Note: the PDK is modified. The flow below ran on IHP SG13G2 with a modified .lib file, in which the cells' delays, pin capacitances and power were randomly rescaled. The results are therefore not those of the original IHP SG13G2. The other PDK files (.lef, .gds, wire RC) are unchanged.

===== config.mk =====
export PLATFORM = ihp-sg13g2
export DESIGN_NAME = camera_frame_capture
export DESIGN_NICKNAME = d
export VERILOG_FILES = /design/src/rtl/camera_frame_capture.sv
export SDC_FILE = /design/constraint.sdc
export NUM_CORES = 1
export LEC_CHECK = 0
export BUFFER_PORTS_ARGS = -buffer_cell sg13g2_buf_2
export CAP_MARGIN = 0
export CORE_ASPECT_RATIO = 0.6
export CORE_MARGIN = 20
export CORE_UTILIZATION = 34
export DETAILED_ROUTE_END_ITERATION = 10
export GPL_TIMING_DRIVEN = 0
export LIB_FILES = /design/modified/sg13g2_stdcell_typ_1p20V_25C.lib
export PLACE_DENSITY = 0.61
export SLEW_MARGIN = 20
export SYNTH_ARGS = -nofsm -noshare
export SYNTH_HDL_FRONTEND = slang
export SYNTH_SLANG_ARGS = --single-unit

===== constraint.sdc =====
create_clock -name CLK -period 1 [get_ports CLK]
set_input_delay 0.05 -clock CLK [delete_from_list [all_inputs] [get_ports CLK]]
set_output_delay 0.05 -clock CLK [all_outputs]
set_load 0.02 [all_outputs]

===== src/rtl/camera_frame_capture.sv =====
// camera_frame_capture: OV7670 write-side front end.
// Registers the camera bus, pairs RGB565 bytes into RGB332 pixels and
// issues clipped X/Y writes into the frame buffer, one per stored pixel.
module camera_frame_capture #(
    parameter int   WIDTH     = 176,
    parameter int   HEIGHT    = 144,
    parameter logic VSYNC_POL = 1'b1
) (
    input  logic        CLK,
    input  logic        RESET,
    input  logic        ENABLE,
    input  logic        CAM_VSYNC,
    input  logic        CAM_HREF,
    input  logic [7:0]  CAM_DATA,
    output logic [7:0]  PIXEL_OUT,
    output logic [14:0] X_ADDR,
    output logic [14:0] Y_ADDR,
    output logic        W_EN,
    output logic        FRAME_DONE,
    output logic        CAPTURING
);

    typedef enum logic [1:0] {
        WAIT_FRAME = 2'd0,
        SYNC       = 2'd1,
        ARMED      = 2'd2
    } state_t;

    localparam logic [14:0] WIDTH_C  = 15'(WIDTH);
    localparam logic [14:0] HEIGHT_C = 15'(HEIGHT);

    state_t      state_q, state_d;
    logic        vsync_q, vsync_d;
    logic        href_q, href_d;
    logic        href_prev_q, href_prev_d;
    logic [7:0]  data_q, data_d;
    logic        phase_q, phase_d;
    logic [5:0]  hi_q, hi_d;
    logic        line_lo_q, line_lo_d;
    logic [14:0] col_q, col_d;
    logic [14:0] row_q, row_d;
    logic [7:0]  pixel_q, pixel_d;
    logic [14:0] x_q, x_d;
    logic [14:0] y_q, y_d;
    logic        w_en_q, w_en_d;
    logic        frame_done_q, frame_done_d;

    logic vsync_active;
    logic href_fall;

    assign vsync_active = (vsync_q == VSYNC_POL);
    assign href_fall    = href_prev_q & ~href_q;

    // Next-state, byte pairing, clipping and write strobe generation
    always_comb begin
        vsync_d      = CAM_VSYNC;
        href_d       = CAM_HREF;
        data_d       = CAM_DATA;
        href_prev_d  = href_q;
        state_d      = state_q;
        phase_d      = phase_q;
        hi_d         = hi_q;
        line_lo_d    = line_lo_q;
        col_d        = col_q;
        row_d        = row_q;
        pixel_d      = pixel_q;
        x_d          = x_q;
        y_d          = y_q;
        w_en_d       = 1'b0;
        frame_done_d = 1'b0;

        case (state_q)
            WAIT_FRAME: begin
                if (vsync_active) begin
                    state_d   = SYNC;
                    col_d     = '0;
                    row_d     = '0;
                    phase_d   = 1'b0;
                    line_lo_d = 1'b0;
                end
            end
            SYNC: begin
                if (!vsync_active) begin
                    state_d = ENABLE ? ARMED : WAIT_FRAME;
                end
            end
            ARMED: begin
                if (vsync_active) begin
                    frame_done_d = (row_q != '0);
                    state_d      = SYNC;
                    col_d        = '0;
                    row_d        = '0;
                    phase_d      = 1'b0;
                    line_lo_d    = 1'b0;
                end else if (href_q) begin
                    if (!phase_q) begin
                        hi_d    = {data_q[7:5], data_q[2:0]};
                        phase_d = 1'b1;
                    end else begin
                        phase_d   = 1'b0;
                        line_lo_d = 1'b1;
                        if ((col_q < WIDTH_C) && (row_q < HEIGHT_C)) begin
                            w_en_d  = 1'b1;
                            pixel_d = {hi_q, data_q[4:3]};
                            x_d     = col_q;
                            y_d     = row_q;
                        end
                        if (col_q < WIDTH_C) begin
                            col_d = col_q + 15'd1;
                        end
                    end
                end else if (href_fall) begin
                    col_d     = '0;
                    phase_d   = 1'b0;
                    line_lo_d = 1'b0;
                    if (line_lo_q && (row_q < HEIGHT_C)) begin
                        row_d = row_q + 15'd1;
                    end
                end
            end
            default: begin
                state_d = WAIT_FRAME;
            end
        endcase
    end

    // State, input sampling and output registers
    always_ff @(posedge CLK or negedge RESET) begin
        if (!RESET) begin
            state_q      <= WAIT_FRAME;
            vsync_q      <= 1'b0;
            href_q       <= 1'b0;
            href_prev_q  <= 1'b0;
            data_q       <= '0;
            phase_q      <= 1'b0;
            hi_q         <= '0;
            line_lo_q    <= 1'b0;
            col_q        <= '0;
            row_q        <= '0;
            pixel_q      <= '0;
            x_q          <= '0;
            y_q          <= '0;
            w_en_q       <= 1'b0;
            frame_done_q <= 1'b0;
        end else begin
            state_q      <= state_d;
            vsync_q      <= vsync_d;
            href_q       <= href_d;
            href_prev_q  <= href_prev_d;
            data_q       <= data_d;
            phase_q      <= phase_d;
            hi_q         <= hi_d;
            line_lo_q    <= line_lo_d;
            col_q        <= col_d;
            row_q        <= row_d;
            pixel_q      <= pixel_d;
            x_q          <= x_d;
            y_q          <= y_d;
            w_en_q       <= w_en_d;
            frame_done_q <= frame_done_d;
        end
    end

    assign PIXEL_OUT  = pixel_q;
    assign X_ADDR     = x_q;
    assign Y_ADDR     = y_q;
    assign W_EN       = w_en_q;
    assign FRAME_DONE = frame_done_q;
    assign CAPTURING  = (state_q == ARMED);

endmodule


===== ihp-sg13g2_excerpts/config.mk =====
# Some lines of ihp-sg13g2/config.mk
# The design's config.mk overrides what is set with ?=.
export DONT_USE_CELLS += \
sg13g2_lgcp_1 \
sg13g2_sighold \
sg13g2_slgcp_1 \
sg13g2_dfrbp_2
export IO_PLACER_V ?= Metal2
export IO_PLACER_H ?= Metal3
export CORE_MARGIN ?= 17.5
export PLACE_DENSITY ?= 0.65
export MIN_ROUTING_LAYER    ?= Metal2
export MAX_ROUTING_LAYER    ?= Metal5

===== ihp-sg13g2_excerpts/tech.lef =====
# Some lines of ihp-sg13g2/lef/sg13g2_tech.lef
LAYER Metal2
  TYPE ROUTING ;
  DIRECTION VERTICAL ;
  PITCH 0.48 ;
  WIDTH 0.20 ;
END Metal2
LAYER Metal3
  TYPE ROUTING ;
  DIRECTION HORIZONTAL ;
  PITCH 0.42 ;
  WIDTH 0.20 ;
END Metal3
LAYER Metal4
  TYPE ROUTING ;
  DIRECTION VERTICAL ;
  PITCH 0.48 ;
  WIDTH 0.20 ;
END Metal4
LAYER Metal5
  TYPE ROUTING ;
  DIRECTION HORIZONTAL ;
  PITCH 0.42 ;
  WIDTH 0.20 ;
END Metal5
# Some lines of ihp-sg13g2/lef/sg13g2_stdcell.lef
SITE CoreSite
  CLASS CORE ;
  SIZE 0.48 BY 3.78 ;
END CoreSite

===== ihp-sg13g2_excerpts/setRC.tcl =====
# Some lines of ihp-sg13g2/setRC.tcl
# kohm/um and pF/um, for estimates until the routed wires are extracted.
set_layer_rc -layer Metal2 -resistance 2.53519E-03 -capacitance 1.69121E-04
set_layer_rc -layer Metal3 -resistance 1.54329E-03 -capacitance 1.82832E-04
set_layer_rc -layer Metal4 -resistance 6.31424E-04 -capacitance 1.66454E-04
set_layer_rc -layer Metal5 -resistance 6.84051E-04 -capacitance 8.57431E-05
set_wire_rc -signal -resistance 2.07259E-03 -capacitance 1.73072E-04
set_wire_rc -clock -resistance 2.48603E-03 -capacitance 1.44812E-04

===== ihp-sg13g2_excerpts/modified/cells.lib =====
/* modified .lib: these are not the original PDK's values */
/* Excerpt of the modified library that the flow read. Cells: for some kinds of gate, the type with
   the most instances after synthesis (run 1). It also covers part of the worst setup path after
   synthesis (run 1). Some of that path's arcs have their delay table, with only the index points
   near the path's slews and loads. The other tables are samples, cut to their first index points.
   Other cells, attributes and tables are omitted. */
/* /design/modified/sg13g2_stdcell_typ_1p20V_25C.lib (modified) */
library (sg13g2_stdcell_typ_1p20V_25C) {
  delay_model : table_lookup;
  capacitive_load_unit (1,pf);
  leakage_power_unit : "1pW";
  time_unit : "1ns";
  voltage_unit : "1V";
  input_threshold_pct_fall : 50;
  input_threshold_pct_rise : 50;
  nom_voltage : 1.2;
  output_threshold_pct_fall : 50;
  output_threshold_pct_rise : 50;
  slew_lower_threshold_pct_fall : 20;
  slew_lower_threshold_pct_rise : 20;
  slew_upper_threshold_pct_fall : 80;
  slew_upper_threshold_pct_rise : 80;
  power_lut_template (POWER_7x7ds1) {
    variable_1 : input_transition_time;
    variable_2 : total_output_net_capacitance;
  }
  lu_table_template (TIMING_DELAY_7x7ds1) {
    variable_1 : input_net_transition;
    variable_2 : total_output_net_capacitance;
  }
  power_lut_template (passive_POWER_7x1ds1) {
    variable_1 : input_transition_time;
  }
  cell (sg13g2_a21oi_1) {
    area : 9.072;
    cell_leakage_power : 133.938;
    pin (Y) {
      direction : "output";
      function : "!((A1*A2)+B1)";
      max_capacitance : 0.3;
      timing () {
        related_pin : "A1";
        timing_sense : negative_unate;
        timing_type : combinational;
        cell_rise (TIMING_DELAY_7x7ds1) {
          index_1 ("0.0186, 0.0966, 0.174");
          index_2 ("0.001, 0.0234, 0.039");
          values ( \
            "0.0309607, 0.117944, 0.177366", \
            "0.0479475, 0.139367, 0.199069", \
            "0.0572462, 0.157378, 0.21784" \
          );
        }
      }
    }
    pin (A1) {
      direction : "input";
      capacitance : 0.0037674;
    }
    pin (A2) {
      direction : "input";
      capacitance : 0.00381186;
    }
    pin (B1) {
      direction : "input";
      capacitance : 0.00359786;
    }
  }
  cell (sg13g2_and2_1) {
    area : 9.072;
    cell_leakage_power : 255.955;
    pin (X) {
      direction : "output";
      function : "(A*B)";
      max_capacitance : 0.3;
      timing () {
        related_pin : "B";
        timing_sense : positive_unate;
        timing_type : combinational;
        cell_fall (TIMING_DELAY_7x7ds1) {
          index_1 ("0.0186, 0.0966");
          index_2 ("0.001, 0.0234");
          values ( \
            "0.0380958, 0.0731383", \
            "0.0603669, 0.0961105" \
          );
        }
      }
      internal_power () {
        related_pin : "B";
        rise_power (POWER_7x7ds1) {
          index_1 ("0.0186, 0.0966");
          index_2 ("0.001, 0.0234, 0.039");
          values ( \
            "0.00580078, 0.00609955, 0.0061013", \
            "0.00561777, 0.00588522, 0.00595673" \
          );
        }
      }
    }
    pin (A) {
      direction : "input";
      capacitance : 0.00302565;
    }
    pin (B) {
      direction : "input";
      capacitance : 0.00301798;
    }
  }
  cell (sg13g2_buf_1) {
    area : 7.2576;
    cell_leakage_power : 123.555;
    pin (X) {
      direction : "output";
      function : "A";
      max_capacitance : 0.3;
    }
    pin (A) {
      direction : "input";
      capacitance : 0.00287451;
    }
  }
  cell (sg13g2_buf_4) {
    area : 14.5152;
    pin (X) {
      direction : "output";
      function : "A";
      max_capacitance : 1.2;
      timing () {
        related_pin : "A";
        timing_sense : positive_unate;
        timing_type : combinational;
        cell_fall (TIMING_DELAY_7x7ds1) {
          index_1 ("0.0186, 0.0966");
          index_2 ("0.001, 0.0936, 0.156");
          values ( \
            "0.0424623, 0.0861193, 0.1102", \
            "0.0678947, 0.112237, 0.136425" \
          );
        }
      }
    }
    pin (A) {
      direction : "input";
      capacitance : 0.00470173;
    }
  }
  cell (sg13g2_dfrbpq_1) {
    area : 48.9888;
    cell_leakage_power : 464.57;
    pin (Q) {
      direction : "output";
      function : "IQ";
      max_capacitance : 0.3;
      timing () {
        related_pin : "CLK";
        timing_sense : non_unate;
        timing_type : rising_edge;
        cell_fall (TIMING_DELAY_7x7ds1) {
          index_1 ("0.0186, 0.0966");
          index_2 ("0.001, 0.0234");
          values ( \
            "0.112628, 0.152656", \
            "0.140083, 0.180203" \
          );
        }
      }
    }
    pin (CLK) {
      direction : "input";
      capacitance : 0.00274198;
      internal_power () {
        rise_power (passive_POWER_7x1ds1) {
          index_1 ("0.0186, 0.0966");
          values ( \
            "0.00905838, 0.00874161" \
          );
        }
      }
    }
    pin (D) {
      direction : "input";
      capacitance : 0.00140542;
    }
    pin (RESET_B) {
      direction : "input";
      capacitance : 0.00503579;
    }
    ff (IQ,IQN) {
      clear : "RESET_B'";
      clocked_on : "CLK";
      next_state : "D";
    }
  }
  cell (sg13g2_inv_1) {
    area : 5.4432;
    cell_leakage_power : 105.215;
    pin (Y) {
      direction : "output";
      function : "!(A)";
      max_capacitance : 0.3;
      timing () {
        related_pin : "A";
        timing_sense : negative_unate;
        timing_type : combinational;
        cell_rise (TIMING_DELAY_7x7ds1) {
          index_1 ("0.0186, 0.0966");
          index_2 ("0.001, 0.0234");
          values ( \
            "0.0129558, 0.053485", \
            "0.025095, 0.0802488" \
          );
        }
      }
    }
    pin (A) {
      direction : "input";
      capacitance : 0.00407178;
    }
  }
  cell (sg13g2_mux2_1) {
    area : 18.144;
    cell_leakage_power : 288.217;
    pin (X) {
      direction : "output";
      function : "(!S*A0)+(S*A1)";
      max_capacitance : 0.3;
      timing () {
        related_pin : "A0";
        timing_sense : positive_unate;
        timing_type : combinational;
        cell_rise (TIMING_DELAY_7x7ds1) {
          index_1 ("0.0186, 0.0966, 0.174");
          index_2 ("0.001, 0.0234, 0.039");
          values ( \
            "0.0396589, 0.0751092, 0.0973921", \
            "0.0574862, 0.0931036, 0.115435", \
            "0.0696176, 0.105683, 0.128086" \
          );
        }
      }
      internal_power () {
        related_pin : "S";
        rise_power (POWER_7x7ds1) {
          index_1 ("0.0186, 0.0966, 0.174");
          index_2 ("0.001, 0.0234");
          values ( \
            "0.0111644, 0.0116326", \
            "0.0110521, 0.0114965", \
            "0.0110137, 0.011371" \
          );
        }
      }
    }
    pin (A0) {
      direction : "input";
      capacitance : 0.00266933;
    }
    pin (A1) {
      direction : "input";
      capacitance : 0.00276923;
    }
    pin (S) {
      direction : "input";
      capacitance : 0.0048483;
    }
  }
  cell (sg13g2_nand2_1) {
    area : 7.2576;
    cell_leakage_power : 82.0581;
    pin (Y) {
      direction : "output";
      function : "!(A*B)";
      max_capacitance : 0.3;
    }
    pin (A) {
      direction : "input";
      capacitance : 0.00395372;
    }
    pin (B) {
      direction : "input";
      capacitance : 0.00408002;
    }
  }
  cell (sg13g2_nand4_1) {
    area : 10.8864;
    pin (Y) {
      direction : "output";
      function : "!(A*B*C*D)";
      max_capacitance : 0.3;
      timing () {
        related_pin : "C";
        timing_sense : negative_unate;
        timing_type : combinational;
        cell_fall (TIMING_DELAY_7x7ds1) {
          index_1 ("0.0966, 0.174");
          index_2 ("0.001, 0.0234, 0.039");
          values ( \
            "0.0670976, 0.183745, 0.262417", \
            "0.0785683, 0.200429, 0.279544" \
          );
        }
      }
    }
    pin (A) {
      direction : "input";
      capacitance : 0.00393331;
    }
    pin (B) {
      direction : "input";
      capacitance : 0.00412417;
    }
    pin (C) {
      direction : "input";
      capacitance : 0.00414983;
    }
    pin (D) {
      direction : "input";
      capacitance : 0.0041091;
    }
  }
  cell (sg13g2_nor2_1) {
    area : 7.2576;
    cell_leakage_power : 80.4358;
    pin (Y) {
      direction : "output";
      function : "!(A+B)";
      max_capacitance : 0.3;
    }
    pin (A) {
      direction : "input";
      capacitance : 0.00294946;
    }
    pin (B) {
      direction : "input";
      capacitance : 0.00283149;
    }
  }
  cell (sg13g2_nor4_2) {
    area : 21.7728;
    pin (Y) {
      direction : "output";
      function : "!(A+B+C+D)";
      max_capacitance : 0.6;
      timing () {
        related_pin : "D";
        timing_sense : negative_unate;
        timing_type : combinational;
        cell_rise (TIMING_DELAY_7x7ds1) {
          index_1 ("0.0186, 0.0966, 0.174");
          index_2 ("0.001, 0.0468, 0.078");
          values ( \
            "0.0504354, 0.27533, 0.424946", \
            "0.0700951, 0.29608, 0.446274", \
            "0.0845721, 0.318197, 0.468246" \
          );
        }
      }
    }
    pin (A) {
      direction : "input";
      capacitance : 0.00558611;
    }
    pin (B) {
      direction : "input";
      capacitance : 0.00554565;
    }
    pin (C) {
      direction : "input";
      capacitance : 0.0055019;
    }
    pin (D) {
      direction : "input";
      capacitance : 0.00536795;
    }
  }
  cell (sg13g2_o21ai_1) {
    area : 9.072;
    cell_leakage_power : 178.562;
    pin (Y) {
      direction : "output";
      function : "!((A1+A2)*B1)";
      max_capacitance : 0.3;
      timing () {
        related_pin : "A1";
        timing_sense : negative_unate;
        timing_type : combinational;
        cell_rise (TIMING_DELAY_7x7ds1) {
          index_1 ("0.0186, 0.0966");
          index_2 ("0.001, 0.0234, 0.039");
          values ( \
            "0.0474575, 0.158775, 0.234999", \
            "0.0676973, 0.181783, 0.258207" \
          );
        }
      }
    }
    pin (A1) {
      direction : "input";
      capacitance : 0.00475389;
    }
    pin (A2) {
      direction : "input";
      capacitance : 0.00471025;
    }
    pin (B1) {
      direction : "input";
      capacitance : 0.00452558;
    }
  }
  cell (sg13g2_or4_1) {
    area : 14.5152;
    cell_leakage_power : 204.78;
    pin (X) {
      direction : "output";
      function : "(A+B+C+D)";
      max_capacitance : 0.3;
      timing () {
        related_pin : "A";
        timing_sense : positive_unate;
        timing_type : combinational;
        cell_fall (TIMING_DELAY_7x7ds1) {
          index_1 ("0.0186, 0.0966, 0.174");
          index_2 ("0.001, 0.0234");
          values ( \
            "0.0987522, 0.144845", \
            "0.11263, 0.158712", \
            "0.122641, 0.169055" \
          );
        }
      }
    }
    pin (A) {
      direction : "input";
      capacitance : 0.002769;
    }
    pin (B) {
      direction : "input";
      capacitance : 0.00267195;
    }
    pin (C) {
      direction : "input";
      capacitance : 0.0026369;
    }
    pin (D) {
      direction : "input";
      capacitance : 0.00254905;
    }
  }
  cell (sg13g2_xnor2_1) {
    area : 14.5152;
    cell_leakage_power : 383.691;
    pin (Y) {
      direction : "output";
      function : "!(A^B)";
      max_capacitance : 0.3;
      timing () {
        related_pin : "A";
        timing_sense : non_unate;
        timing_type : combinational;
        cell_rise (TIMING_DELAY_7x7ds1) {
          index_1 ("0.0186, 0.0966");
          index_2 ("0.001, 0.0234, 0.039");
          values ( \
            "0.028286, 0.0969358, 0.1437", \
            "0.0426077, 0.113663, 0.160617" \
          );
        }
      }
    }
    pin (A) {
      direction : "input";
      capacitance : 0.00826403;
    }
    pin (B) {
      direction : "input";
      capacitance : 0.00747982;
    }
  }
}

(results with the modified .lib)
Word level (Yosys, flattened, before mapping)
Index checks and enable logic that the tools add are counted.

Flip-flop bits (word level): 91. Latch bits: 0. RAM bits: 0. ROM bits: 0. Output and inout port bits: 41. Logic and storage cells: 80. Memories: 0.

Add/sub/neg operators: 2. $mul: 0. Divide/modulo/power cells: 0. $lt $le $gt $ge: 2. Eq/ne operators: 11. Shifts and indexed selects: 0. Multiplexer cells: 33. Bitwise logic cells: 4. Reductions and logical operators: 13.

Operators with widths (count): 15-bit 2-to-1 mux (10); 15-bit one-hot mux with 2 select lines (2); 15-bit by 1-bit adder with 15-bit output, second input constant (2); 15-bit by 8-bit less-than comparator with 1-bit output, second input constant (2); 1-bit 2-to-1 mux (15); 5-bit AND reduction (3); 15-bit nonzero test (1); 4-bit by 3-bit != test with 1-bit output, second input constant (2); 4-bit AND reduction (2); 2-bit 2-to-1 mux (3); 3-bit by 1-bit != test with 1-bit output, second input constant (2); 2-bit != test, second input constant (2); 4-bit by 1-bit != test with 1-bit output, second input constant (1); 1-bit one-hot mux with 2 select lines (2); 2-bit one-hot mux with 2 select lines (1); 3-bit != test, second input constant (1); 1-bit NOT (3); 3-bit AND reduction (1); 2-bit by 1-bit equality test with 1-bit output, second input constant (1); 2-bit equality test, second input constant (1); 1-bit logical AND (2); 2-bit zero test (1); 2-bit by 1-bit != test with 1-bit output, second input constant (1); 2-bit AND reduction (1); other kinds (3) (3).

Longest topological paths before layout
Gate-level depths: netlist (run 1).

Word-level depth: 7. Gate-level depth with buffers: 8. Gate-level depth less buffers: 5.

Least setup slack after synthesis (run 1)
No wires, ideal clock.

Path kind: register to register. Start point: register col_q[8]. End point: register x_q[10], in the netlist X_ADDR[10]. Arrival: 0.733 ns. Path slack: 0.183 ns. Cell stages (with the launch flop): 9. Path through: dfrbpq_1 -> or4_1 -> nor4_2 -> nand4_1 -> nand3b_1 -> buf_4 -> buf_16 -> buf_16 -> and2_1.

Cells in the longest elaborated chain, start to end: 3.

Ends and longest elaborated chain: from (decl) (RTL line 40) `logic [14:0] col_q, col_d;`; from (signal assigned) (RTL line 154) `col_q <= col_d;`; 15-bit by 8-bit less-than comparator with 1-bit output (RTL line 102) `if ((col_q < WIDTH_C) && (row_q < HEIGHT_C)) begin`; 1-bit logical AND (RTL line 102); 5-bit AND reduction (no line); to (signal assigned) (RTL line 141) `x_q <= '0;`; to (signal assigned) (RTL line 157) `x_q <= x_d;`; to (decl) (RTL line 43) `logic [14:0] x_q, x_d;`.

No other way between the ends. A chain may end at the register's enable or synchronous reset.

Worst setup path after layout (run 1)
Start point: register col_q[8]. End point: register pixel_q[6], in the netlist PIXEL_OUT[6].

Cells in the longest elaborated chain, start to end: 3.

Ends and longest elaborated chain: 15-bit by 8-bit less-than comparator with 1-bit output (RTL line 102); 1-bit logical AND (RTL line 102); 5-bit AND reduction (no line); to (signal assigned) (RTL line 156) `pixel_q <= pixel_d;`; to (decl) (RTL line 42) `logic [7:0] pixel_q, pixel_d;`.

No other way between the ends.

The excerpt's cells in the synthesized netlist (run 1)
Cells by type: dfrbpq_1 (count 91, area 4458.0 µm²); and2_1 (count 31, area 281.2 µm²); mux2_1 (count 25, area 453.6 µm²); nand2_1 (count 16, area 116.1 µm²); a21oi_1 (count 15, area 136.1 µm²); inv_1 (count 13, area 70.8 µm²); nor2_1 (count 9, area 65.3 µm²); nand4_1 (count 7, area 76.2 µm²); o21ai_1 (count 5, area 45.4 µm²); or4_1 (count 3, area 43.5 µm²); buf_1 (count 3, area 21.8 µm²); nor4_2 (count 2, area 43.5 µm²); buf_4 (count 1, area 14.5 µm²); xnor2_1 (count 1, area 14.5 µm²); other types (18) (count 60, area 801.8 µm²); all cells (count 282, area 6642.3 µm²).

Slew, load and delay along the worst setup path after synthesis (run 1)
No wires, ideal clock.

Path kind: register to register. Clock arrival at the launching flip-flop: 0.0000 ns.

Arc by arc: dfrbpq_1 (pins CLK -> Q, edge in and out rise -> fall, input slew 0.0000 ns, fanout 2, load 0.0058 pF, arc delay 0.1146 ns, output arrival 0.1146 ns); or4_1 (pins A -> X, edge in and out fall -> fall, input slew 0.0206 ns, fanout 1, load 0.0052 pF, arc delay 0.1077 ns, output arrival 0.2223 ns); nor4_2 (pins D -> Y, edge in and out fall -> rise, input slew 0.0260 ns, fanout 2, load 0.0077 pF, arc delay 0.0852 ns, output arrival 0.3075 ns); nand4_1 (pins C -> Y, edge in and out rise -> fall, input slew 0.1027 ns, fanout 4, load 0.0125 pF, arc delay 0.1280 ns, output arrival 0.4355 ns); nand3b_1 (pins A_N -> Y, edge in and out fall -> fall, input slew 0.1120 ns, fanout 1, load 0.0045 pF, arc delay 0.0852 ns, output arrival 0.5207 ns); buf_4 (pins A -> X, edge in and out fall -> fall, input slew 0.0527 ns, fanout 3, load 0.0427 pF, arc delay 0.0734 ns, output arrival 0.5941 ns); buf_16 (pins A -> X, edge in and out fall -> fall, input slew 0.0323 ns, fanout 10, load 0.0645 pF, arc delay 0.0550 ns, output arrival 0.6491 ns); buf_16 (pins A -> X, edge in and out fall -> fall, input slew 0.0193 ns, fanout 10, load 0.0306 pF, arc delay 0.0467 ns, output arrival 0.6958 ns); and2_1 (pins B -> X, edge in and out fall -> fall, input slew 0.0148 ns, fanout 1, load 0.0014 pF, arc delay 0.0377 ns, output arrival 0.7335 ns).

Arrival: 0.7335 ns. Required time: 0.9165 ns. Path slack: 0.1830 ns.

(results with the modified .lib)
==> results.txt, run 1 <==
- Compound-Gate Fraction of Synth Area: 4.12%
- Measured in cells, the most critical reg-to-reg path has a length of 10.
* Synth cell count leaders: 91 x dfrbpq_1, 31 x and2_1, 25 x mux2_1, 16 x nand2_1, 15 x a21oi_1
* All-Layer GR Usage: 4.87%
* Instance count along the most critical hold path: 2
- In this run the worst path has a maximum fanout of 8.
* HPWL after detailed placement: 8480 um
- For this block, wires on Metal2 add up to 5490 um.
- The congestion estimate from routability-driven global placement came to 0.499.
- Count leader, synth: dfrbpq_1
- Max-cap violations: 0
* Type of element launching the critical path: flop
* Most used cell, CP: buf_4
* Number of instances in the synthesized netlist: 282
- STA puts the critical path data required time at 1.14 ns.
* Worst flop-to-flop path endpoint: PIXEL_OUT[6]
- Outcome: finished with violations
* Cell Area, Placed: 7290 sq um
* Portion of netlist area occupied by mux cells: 9.23%
* Number of nets with antenna violations after routing: 0
- Hold Path Sink: data_q[4]
- Worst EP arrival: 1.11 ns
- Largest net degree at the start of global routing: 17
- The biggest area contributor in the post-synthesis netlist is dfrbpq_1.
* Port Buffer Count: 53
- Die Span X: 220 um
* Mean routed wirelength per cell: 28.1 um
* Final layout net count: 418
- The initial antenna violation count came to 0.
- Clock latency of the later-clocked register in the worst-skew pair: 0.22 ns
- Largest family of logic cells by synthesized area: simple AND/OR/NAND/NOR gates
- Measured against its own limit, the worst slew margin works out to 86.6%.
* Number of DRC violations after detailed routing: 0
- Of the available clock period, the critical path in the final layout requires 97.1%.
- Number of primary I/O pins: 54
* Die outline area: 32,700 sq um
* Startpoint of the most critical register-to-register path: col_q[8]
- Clock edge transition at the registers on the reported setup and hold paths: 0.02 ns
* Root buffer cell: buf_8
* Height of the chip: 148 um
- Via count: 2,416
- Share of the synthesized area in the top cell type: 67.1%
- Netlist cell types: 32
* Delay-heaviest family, CP: simple AND/OR/NAND/NOR gates
- The synthesized netlist devotes 0.219% of its cell area to XOR and XNOR gates.
- In this run the most critical hold path is launched from CAM_DATA[4].
* Combined buffer and inverter count along the critical path: 5
- Synthesis Warnings: 1
- DRC marker count from the first detailed-route iteration: 84
- Fillers: 1,029
* Pwr Density: 870 nW/um^2
- Simple-gate share of the synthesized area: 15.4%
* Fraction of layout instances using a drive strength above 1: 24.0%
- Global-route wire length before repair: 17,700 um
- Total of endpoints with negative setup slack in the final report: 0
* Setup crit end kind: flop
- No sink is reached through more buffers than the 2 on the longest clock path.
- At the pin with the least slew margin, the transition time is 0.337 ns.
* Violations in the final reports: max-fanout violations
- Setup repair after global routing missed its margin: true
- The worst setup path is of the flop to flop kind.
- After detailed routing, the number of vias per cell comes to 5.92.
* Detailed-router iteration count before antenna repair: 4
- The count of final hold-check violations is 0.
- Routed length on Metal3: 5960 um
- Synthesis-stage register bit count: 91
- The initialized floorplan defines 27 standard-cell rows.
* Highest clock rate: 1030 MHz
- Final cell utilization of the core: 46.1%
- Most area-consuming cells after synthesis: dfrbpq_1 67%, mux2_1 6.8%, and2_1 4.2%, mux2_2 2.4%, a21oi_1 2.0%
- Via count of the first global-routing pass: 2,674
- In this run the static leakage power is 816 nW.
- In this design, the stage delay of the slowest critical-path cell is 0.13 ns.
- Slowest-stage cell, CP: dfrbpq_1
- Compared with the post-synthesis result, the final layout area differs by 27.4%.
- In this run the standard cell core region covers 18,400 sq um.
- On the final layout, the worst hold slack is 0.149 ns.
- Sequential area share after synthesis: 67.1%
- After layout, the minimum clock period comes to 0.971 ns.
- TritonCTS built the clock tree.
- Worst hold path type: primary input to flop
- The max-slew violation total from the final report is 0.
* Synthesized area per cell: 23.6 sq um
* Synthesized netlist net count: 295
- On the final layout, the worst clock skew is 0.00865 ns.
* Number of buffers added by the clock tree synthesis step: 17
- Cell breakdown of the critical path: or4_1 -> nor4_2 -> buf_2 -> nand4_1 -> nand3b_1 -> buf_4 -> buf_1 -> buf_8 -> buf_4 -> mux2_1
- Number of max-fanout violations in the final report: 1
* Antenna cells: 0
- After global routing the overflow that remains totals 0.
* Number of well-tap cells placed: 0
- The worst-case IR drop observed on VDD is 7.48 mV.
* Cell Area, Synth: 6640 sq um
- Among all flip-flop cells after synthesis, the most frequent one is dfrbpq_1.
- CTS H-tree depth: 4
- Once the floorplan was initialized, standard cells occupied 36.2% of the core.
- The tree built by TritonCTS fans out to 91 sinks.
- In the detailed route, the total length drawn on Metal4 is 31 um.
- In the final layout, the multi-input gates occupy 1930 sq um.
- Sequential Area: 4460 sq um
- Across all register-to-register paths, the minimum setup slack is 0.03 ns.
- Once layout is done, the placed cells without fillers occupy 8460 sq um.
- Total detailed-routing wirelength: 11,500 um
-- cell families after synthesis --
group / count (synthesis)
AOI/OAI and AO/OA: 28
DFF: 91
xor gates and xnor gates: 1
buffers and inverters: 23
and+or+nand+nor: 106
muxes: 33
-- layout make-up --
cell class                      count  share of cell area, %
Sequential cell                    91                   52.7
Multi-Input combinational cell    168                   22.8
Timing Repair Buffer              105                   12.7
Clock buffer                       22                   9.29
Buffer                              9                   1.74
Inverter                           13                  0.836
-- what timing repair did --
action | in CTS | in global routing
hold buffers | 11 | 0
endpoints found under the hold margin | 11 | 0
cloned | 0 | 0
pin swaps | 3 | 5
setup buffers | 15 | 6
endpoints found under the setup margin | 33 | 34
resized for setup | 12 | 4
-- worst register-to-register path: stages, from the launching register on --
cell,delay (ns)
dfrbpq_1,0.13
or4_1,0.11
nor4_2,0.07
buf_2,0.08
nand4_1,0.10
nand3b_1,0.09
buf_4,0.08
buf_1,0.06
buf_8,0.05
buf_4,0.06
mux2_1,0.07
-- cell usage in the layout (no fill, tap or decap), drive strengths merged, types with 6 or more instances in the layout --
master       netlist  layout
nor4               6       6
dfrbpq            91      91
nand2b            10      10
nor2               9       9
mux2              33      33
nand4              7       7
inv               13      13
and2              31      31
dlygate4sd3        0      11
nand2             16      16
a21oi             15      15
buf               10     125
-- metal layers --
metal	track usage, %	part of all wire (%)	vias up
Metal2	10.6	48	1114
Metal4	0	0.27	0
Metal3	9.05	52	11
Metal5	0	0	-
Metal1	-	-	1291
-- registers in the layout, summed over array words and instances, names as in the netlist --
name	flops
Y_ADDR	15
line_lo_q	1
hi_q	6
PIXEL_OUT	8
href_prev_q	1
W_EN	1
state_q	2
vsync_active	1
X_ADDR	15
href_prev_d	1
col_q	15
row_q	15
data_q	8
phase_q	1
FRAME_DONE	1
-- worst max-delay path by stage --
stage	start	endpoint	slack [ns]	cells past startpoint
3_5_place_dp	col_q[12]	X_ADDR[12]	-0.23	10
3_3_place_gp	RESET	Y_ADDR[8]	0.03	1
5_1_grt	col_q[8]	col_q[5]	-0.02	12
2_1_floorplan	col_q[8]	X_ADDR[10]	0.18	8
6_report	col_q[8]	PIXEL_OUT[6]	0.03	10
4_1_cts	col_q[14]	X_ADDR[12]	0.0002	10
-- per-stage QoR --
stage | power [mW] | worst slack (ns) | std cells | TNS [ns]
6_report | 7.36 | 0.0289 | 408 | 0
3_3_place_gp | 4.45 | 0.0348 | 335 | 0
2_1_floorplan | 4.36 | 0.183 | 282 | 0
5_1_grt | 7.57 | -0.0211 | 408 | -0.0445
3_5_place_dp | 4.48 | -0.234 | 358 | -3.63
4_1_cts | 7.42 | 0.000185 | 403 | 0
-- report_power, final --
part | total, mW | switching [mW] | internal, mW
registers | 4.22 | 0.0535 | 4.17
clock network | 2.88 | 1.20 | 1.68
logic | 0.258 | 0.142 | 0.115
total | 7.36 | 1.39 | 5.96
Note: power is estimated with default switching activity, not from simulation.
==> run 2: changes to the inputs <==
Settings changed: PLACE_DENSITY 0.61 to not set.
(results with the modified .lib)
==> results.txt, run 2 (synthesis gave the netlist of run 1 again) <==
* Worst flop-to-flop path endpoint: PIXEL_OUT[7]
- Clock-pin slew was measured on the worst setup and hold paths at 0.02 ns.
- Routed length on Metal3: 5790 um
- Leak: 817 nW
* Critical setup path kind: flop to flop
- Clock tree from TritonCTS: done
- IR drop worst, VDD: 14.1 mV
* Core Box Area: 18,400 sq um
- The clock passes through at most 2 buffers.
- DRC marker count from the first detailed-route iteration: 101
- The worst hold path terminates at data_q[3].
- FF-to-FF setup slack: 0.05 ns
- The initial antenna violation count was 0.
- For the worst flop-to-flop path, the logic depth is 9.
* Post-detailed-route via-to-cell ratio: 5.97
- Fraction of layout instances using a drive strength above 1: 23.7%
- For this run the aggregate overflow at the end of global routing stands at 0.
- Commonest cells after routing, fill and taps aside: 91 x dfrbpq_1, 55 x buf_2, 35 x buf_1
- The count of final hold-check violations was 0.
- Mean routed wirelength per cell: 28.4 um
- The routed design has 11,400 um of wire.
- The worst register-to-register path begins at col_q[8].
- In this run the vertical extent of the chip is 148 um.
- Gp weighted congestion: 0.490
- STA classifies the critical path endpoint as a flop.
- The first detailed-routing pass ran for 4 iterations.
* Via count of the first global-routing pass: 2,603
- Data on the critical path is required at its endpoint by 1.14 ns.
- In the final design database the tool counted 411 nets.
- The floorplan step set the die width to 220 um.
- Source of the worst hold timing path: CAM_DATA[3]
* Global-route wire length before repair: 17,200 um
- Number of buffers added by the clock tree synthesis step: 17
- Number of nets with antenna violations after routing: 0
- Worst EP arrival: 1.09 ns
- CTS H-tree depth: 4
- The final reports fail on max-fanout violations.
- The clock period could shrink to 0.954 ns.
- Final cell utilization of the core: 46.0%
- Dividing total power by cell area gives a power density of 871 nW/um^2.
- Max-cap violations: 0
- Die outline area: 32,700 sq um
- Tap insertion was completed with 0 tapcells.
- Portion of the clock cycle consumed by the worst path in the final layout: 95.4%
- The initial utilization of the core area, before any placement, comes to 36.2%.
* Row count: 27
* Via count: 2,394
- Type of element launching the critical path: flop
* Number of DRC violations after detailed routing: 0
- The count of buffers added on input and output ports is 53.
- The worst hold path passes through 2 cells.
- Clock Sink Count: 91
- Number of primary I/O pins: 54
- On the final layout, the worst clock skew is 0.0111 ns.
- At the pin with the least slew margin, the transition time is 0.336 ns.
- The number of max-fanout violations in the final report came to 1.
- Post-route Metal2 wirelength: 5430 um
- Once layout is complete, the cells apart from fillers number 401.
- Global routing consumed, over all layers together, 4.77% of the routing resources.
- The tree is rooted in a buf_8.
* Metal4 wire length: 166 um
- Antenna cells: 0
- Setup violations remaining at the end of the flow were counted as 0.
- In this run the worst hold path is classified as primary input to flop.
- HPWL after detailed placement: 8510 um
- Relative area change from synthesis to final layout: 27.1%
* Count of final max-slew check failures: 0
- Placed Cells: 359
- Power comes to 7.35 mW.
- Headroom to the max-slew limit: 86.6%
* Largest net degree at the start of global routing: 17
- Maximum fanout along the worst path: 8
- Setup repair after global routing missed its margin: true
- Most common library cell in the layout ignoring fill and taps: dfrbpq_1
- Based on the critical path, the design can be clocked at up to 1050 MHz.
- At the later pin of the worst-skew pair, clock insertion delay measures 0.22 ns.
- Outcome: finished with violations
[run 2: cell types whose count changed in the layout (fill, tap and decap cells not counted)]
cell and change:
buf_4 +1, buf_16 +1, buf_1 -6, a21oi_2 -1, a21o_1 +1, buf_2 -3, a21oi_1 +1, a21o_2 -1
[run 2: repair_timing]
| action | CTS | global route |
|---|---|---|
| hold endpoints to repair | 11 | 0 |
| endpoints found under the setup margin | 33 | 24 |
| resized for setup | 10 | 2 |
| setup buffers | 3 | 6 |
| hold buffers | 11 | 0 |
| pin swaps | 3 | 4 |
[run 2: power by group]
group | total [mW] | internal [mW] | switching [mW]
registers | 4.22 | 4.17 | 0.0542
clock network | 2.88 | 1.68 | 1.19
logic | 0.253 | 0.115 | 0.138
total | 7.35 | 5.96 | 1.39
[run 2: worst max path at each step]
stage                   start           end  slack (ns)  depth (start not counted)
floorplan            col_q[8]    X_ADDR[10]        0.18                          8
global placement        RESET    X_ADDR[13]        0.03                          1
detailed placement   col_q[8]    X_ADDR[12]       -0.25                         10
CTS                 col_q[14]    Y_ADDR[14]       0.006                         10
global route         col_q[8]     X_ADDR[9]       -0.02                         10
finish               col_q[8]  PIXEL_OUT[7]        0.05                          9
[run 2: through the flow]
stage / hold slack (ns) / setup TNS, ns / setup slack, ns / cell area [sq um]
3_5_place_dp: 0.113 / -3.98 / -0.248 / 7300
3_3_place_gp: 0.113 / 0 / 0.0338 / 7120
2_1_floorplan: 0.0735 / 0 / 0.183 / 6640
4_1_cts: 0.132 / 0 / 0.00557 / 8350
6_report: 0.150 / 0 / 0.0463 / 8440
5_1_grt: 0.118 / -0.193 / -0.0203 / 8440
[run 2: area by class of cell]
type / instances / area, sq um
inverters: 13 / 70.8
plain buffers: 10 / 192
repair buffers: 97 / 1010
multi-input cells: 168 / 1920
fillers: 1029 / 9930
flip-flops and latches: 91 / 4460
clock buffers: 22 / 786
[run 2: worst max-delay path: stages (launching register included)]
cell and delay [ns]:
dfrbpq_1 0.13, or4_1 0.12, nor4_2 0.11, nand4_1 0.11, nand3b_1 0.09, buf_4 0.08, buf_1 0.06, buf_8 0.05
buf_4 0.06, mux2_1 0.06
[run 2: per-layer routing]
layer	share of wire [%]	global-route usage, %	vias to the layer above
Metal1	-	-	1281
Metal3	51	8.84	33
Metal2	48	10.3	1080
Metal5	0	0	-
Metal4	1.5	0.0412	0
==> run 3: changes to the inputs <==
Settings changed: CELL_PAD_IN_SITES_DETAIL_PLACEMENT set to 1, CELL_PAD_IN_SITES_GLOBAL_PLACEMENT set to 2, PLACE_DENSITY_LB_ADDON set to 0.1, SETUP_SLACK_MARGIN set to 0.5.
(results with the modified .lib)
==> results.txt, run 3 (synthesis gave the netlist of run 1 again) <==
* Outcome: finished with violations
- The final reports fail on max-fanout violations, negative setup slack.
* Number of buffers added by the clock tree synthesis step: 17
- Clock-pin slew was measured on the worst setup and hold paths at 0.02 ns.
- Final Hold Vio Count: 0
* Number of buffers on the longest clock path: 2
- Die Span X: 220 um
- Global routing finished with a remaining overflow of 0.
- The worst hold path belongs to the class primary input to flop.
- The die covers 32,700 sq um.
* Row count: 27
- Number of primary I/O pins: 54
- Worst R2R Path Depth: 14
- Fraction of layout instances using a drive strength above 1: 39.7%
* Origin of the worst setup path: col_q[8]
- The number of global-route vias before repair is 2,905.
* Max-cap violations: 0
- Post-layout worst setup margin: -0.0417 ns
- Count of final max-slew check failures: 0
- The worst setup path is captured at a flop.
- For this floorplan the total number of well-tap instances is 0.
* Post-route minimum period: 1.04 ns
- The detailed router finished its first iteration with 94 violations.
- Commonest cells after routing, fill and taps aside: 71 x dfrbpq_1, 67 x buf_2, 49 x buf_1
- Highest clock rate: 960 MHz
- Pwr Density: 781 nW/um^2
- Gp weighted congestion: 0.485
* Effective utilization at floorplan: 36.2%
* Part of the total power dissipated in the clock network: 39.9%
* Setup slack at placement: -0.261 ns
* Number of DRC violations after detailed routing: 0
- Post-detailed-route via-to-cell ratio: 5.63
- Critical setup path kind: flop to flop
- IR drop worst, VDD: 17.1 mV
- Sequential cells burn 55.4% of the power.
- Setup slack on the worst reg-to-reg path comes out at -0.04 ns.
- Leak: 700 nW
* Worst flop-to-flop path endpoint: col_q[5]
- Following the worst setup path forward leads to its endpoint at col_q[5].
- Entering global routing, the biggest net connects 17 pins.
- Clock tree from TritonCTS: done
- In this run the tightest slew margin relative to its limit is 93.2%.
- Port Buffer Count: 53
- CTS H-tree depth: 4
- Across every metal layer, demand over resource in global routing totals 5.68%.
- Final layout net count: 456
- Maximum fanout along the worst path: 3
- Before antenna repair, the detailed router went through 4 iterations.
- Leaving out fill and tap cells, the most frequent cell in the layout is dfrbpq_1.
- On the final layout, the worst clock skew is 0.00576 ns.
- Height of the chip: 148 um
- Antenna violations before repair: 0
- The first global-routing pass estimated 20,500 um of wire.
* Clock Sink Count: 91
- HPWL after detailed placement: 9190 um
- Total detailed-routing wirelength: 13,700 um
- Internal power comes to 6.11 mW.
- The share of total power dissipated in combinational logic is 4.7%.
- Startpoint of the most critical register-to-register path: col_q[8]
- For the worst setup path, the data required time is 1.12 ns.
- Setup violations remaining at the end of the flow were counted as 28.
- Net switching is 19.9% of the power.
- The count of nets left with antenna violations once routing finished came out at 0.
* Root buffer cell: buf_8
- Antenna cells: 0
- Number of max-fanout violations in the final report: 1
- The core region is 18,400 sq um.
* Setup repair after global routing missed its margin: true
* Worst-Margin Slew: 0.170 ns
- Mean routed wirelength per cell: 30.0 um
* Final cell utilization of the core: 53.2%
- Compared with the post-synthesis result, the final layout area differs by 47.1%.
* Via count: 2,566
- For the worst setup path, the data arrival time is 1.17 ns.
- NetSw: 1.52 mW
* Clock latency of the later-clocked register in the worst-skew pair: 0.22 ns
- Portion of the clock cycle consumed by the worst path in the final layout: 104%
- Type of element launching the critical path: flop
-- run 3: cell count changes in the layout (fill, tap and decap cells not counted), moves of 3 or more --
cell	change
buf_8	+20
dfrbpq_1	-20
dfrbpq_2	+20
buf_1	+14
buf_2	+12
buf_16	+11
a21oi_1	-8
a21oi_2	+8
nor4_1	-4
nor4_2	+4
nand2_1	-3
nand2_2	+3
-- run 3: critical path: stages (launching register included) --
cell,delay [ns]
dfrbpq_2,0.13
or4_1,0.11
nor4_2,0.07
buf_2,0.07
nand4_1,0.08
buf_1,0.06
buf_1,0.04
buf_1,0.04
buf_2,0.05
buf_1,0.04
buf_1,0.04
buf_1,0.04
buf_2,0.05
or2_2,0.06
a22oi_1,0.04
-- run 3: how the worst min path moves through the flow --
stage	start	to	slack, ns	cells past startpoint
after detailed placement	CAM_HREF	href_prev_d	0.11	1
after floorplan	CAM_HREF	href_prev_d	0.07	0
after global placement	CAM_DATA[1]	data_q[1]	0.11	1
after global routing	CAM_VSYNC	vsync_active	0.13	2
final	CAM_VSYNC	vsync_active	0.15	2
after CTS	CAM_VSYNC	vsync_active	0.13	2
-- run 3: through the flow --
step | hold WS, ns | power [mW] | cell area, sq um | std cells | TNS [ns]
global placement | 0.113 | 4.48 | 7250 | 335 | 0
finish | 0.150 | 7.63 | 9770 | 456 | -0.362
floorplan | 0.0735 | 4.37 | 6770 | 282 | 0
CTS | 0.127 | 7.67 | 9500 | 444 | -0.567
global route | 0.128 | 7.89 | 9770 | 456 | -3.31
detailed placement | 0.113 | 4.51 | 7410 | 358 | -4.40
-- run 3: cell type report --
type	instances	area [sq um]
plain buffers	10	314
flip-flops and latches	91	4490
clock buffers	32	858
multi-input cells	168	2060
repair buffers	142	1970
fillers	1088	8600
inverters	13	76.2
-- run 3: power groups by stage --
stage | Combinational [mW] | Sequential [mW] | Clock [mW]
after detailed placement | 0.254 | 4.25 | 0
after CTS | 0.349 | 4.23 | 3.09
after global routing | 0.389 | 4.24 | 3.26
after global placement | 0.229 | 4.25 | 0
after floorplan | 0.127 | 4.25 | 0
final | 0.358 | 4.23 | 3.04
-- run 3: what timing repair did --
action,4_1_cts,5_1_grt
setup endpoints to repair,113,108
endpoints found under the hold margin,11,0
pin swaps,11,9
hold buffers,11,0
setup buffers,43,12
gates resized for setup,81,35
-- run 3: layer usage --
| metal | global-route usage (%) | vias up | routed length (um) |
|---|---|---|---|
| Metal2 | 12.7 | 1181 | 7060 |
| Metal4 | 0 | 0 | 8 |
| Metal1 | - | 1381 | - |
| Metal5 | 0 | - | 0 |
| Metal3 | 10.2 | 4 | 6620 |
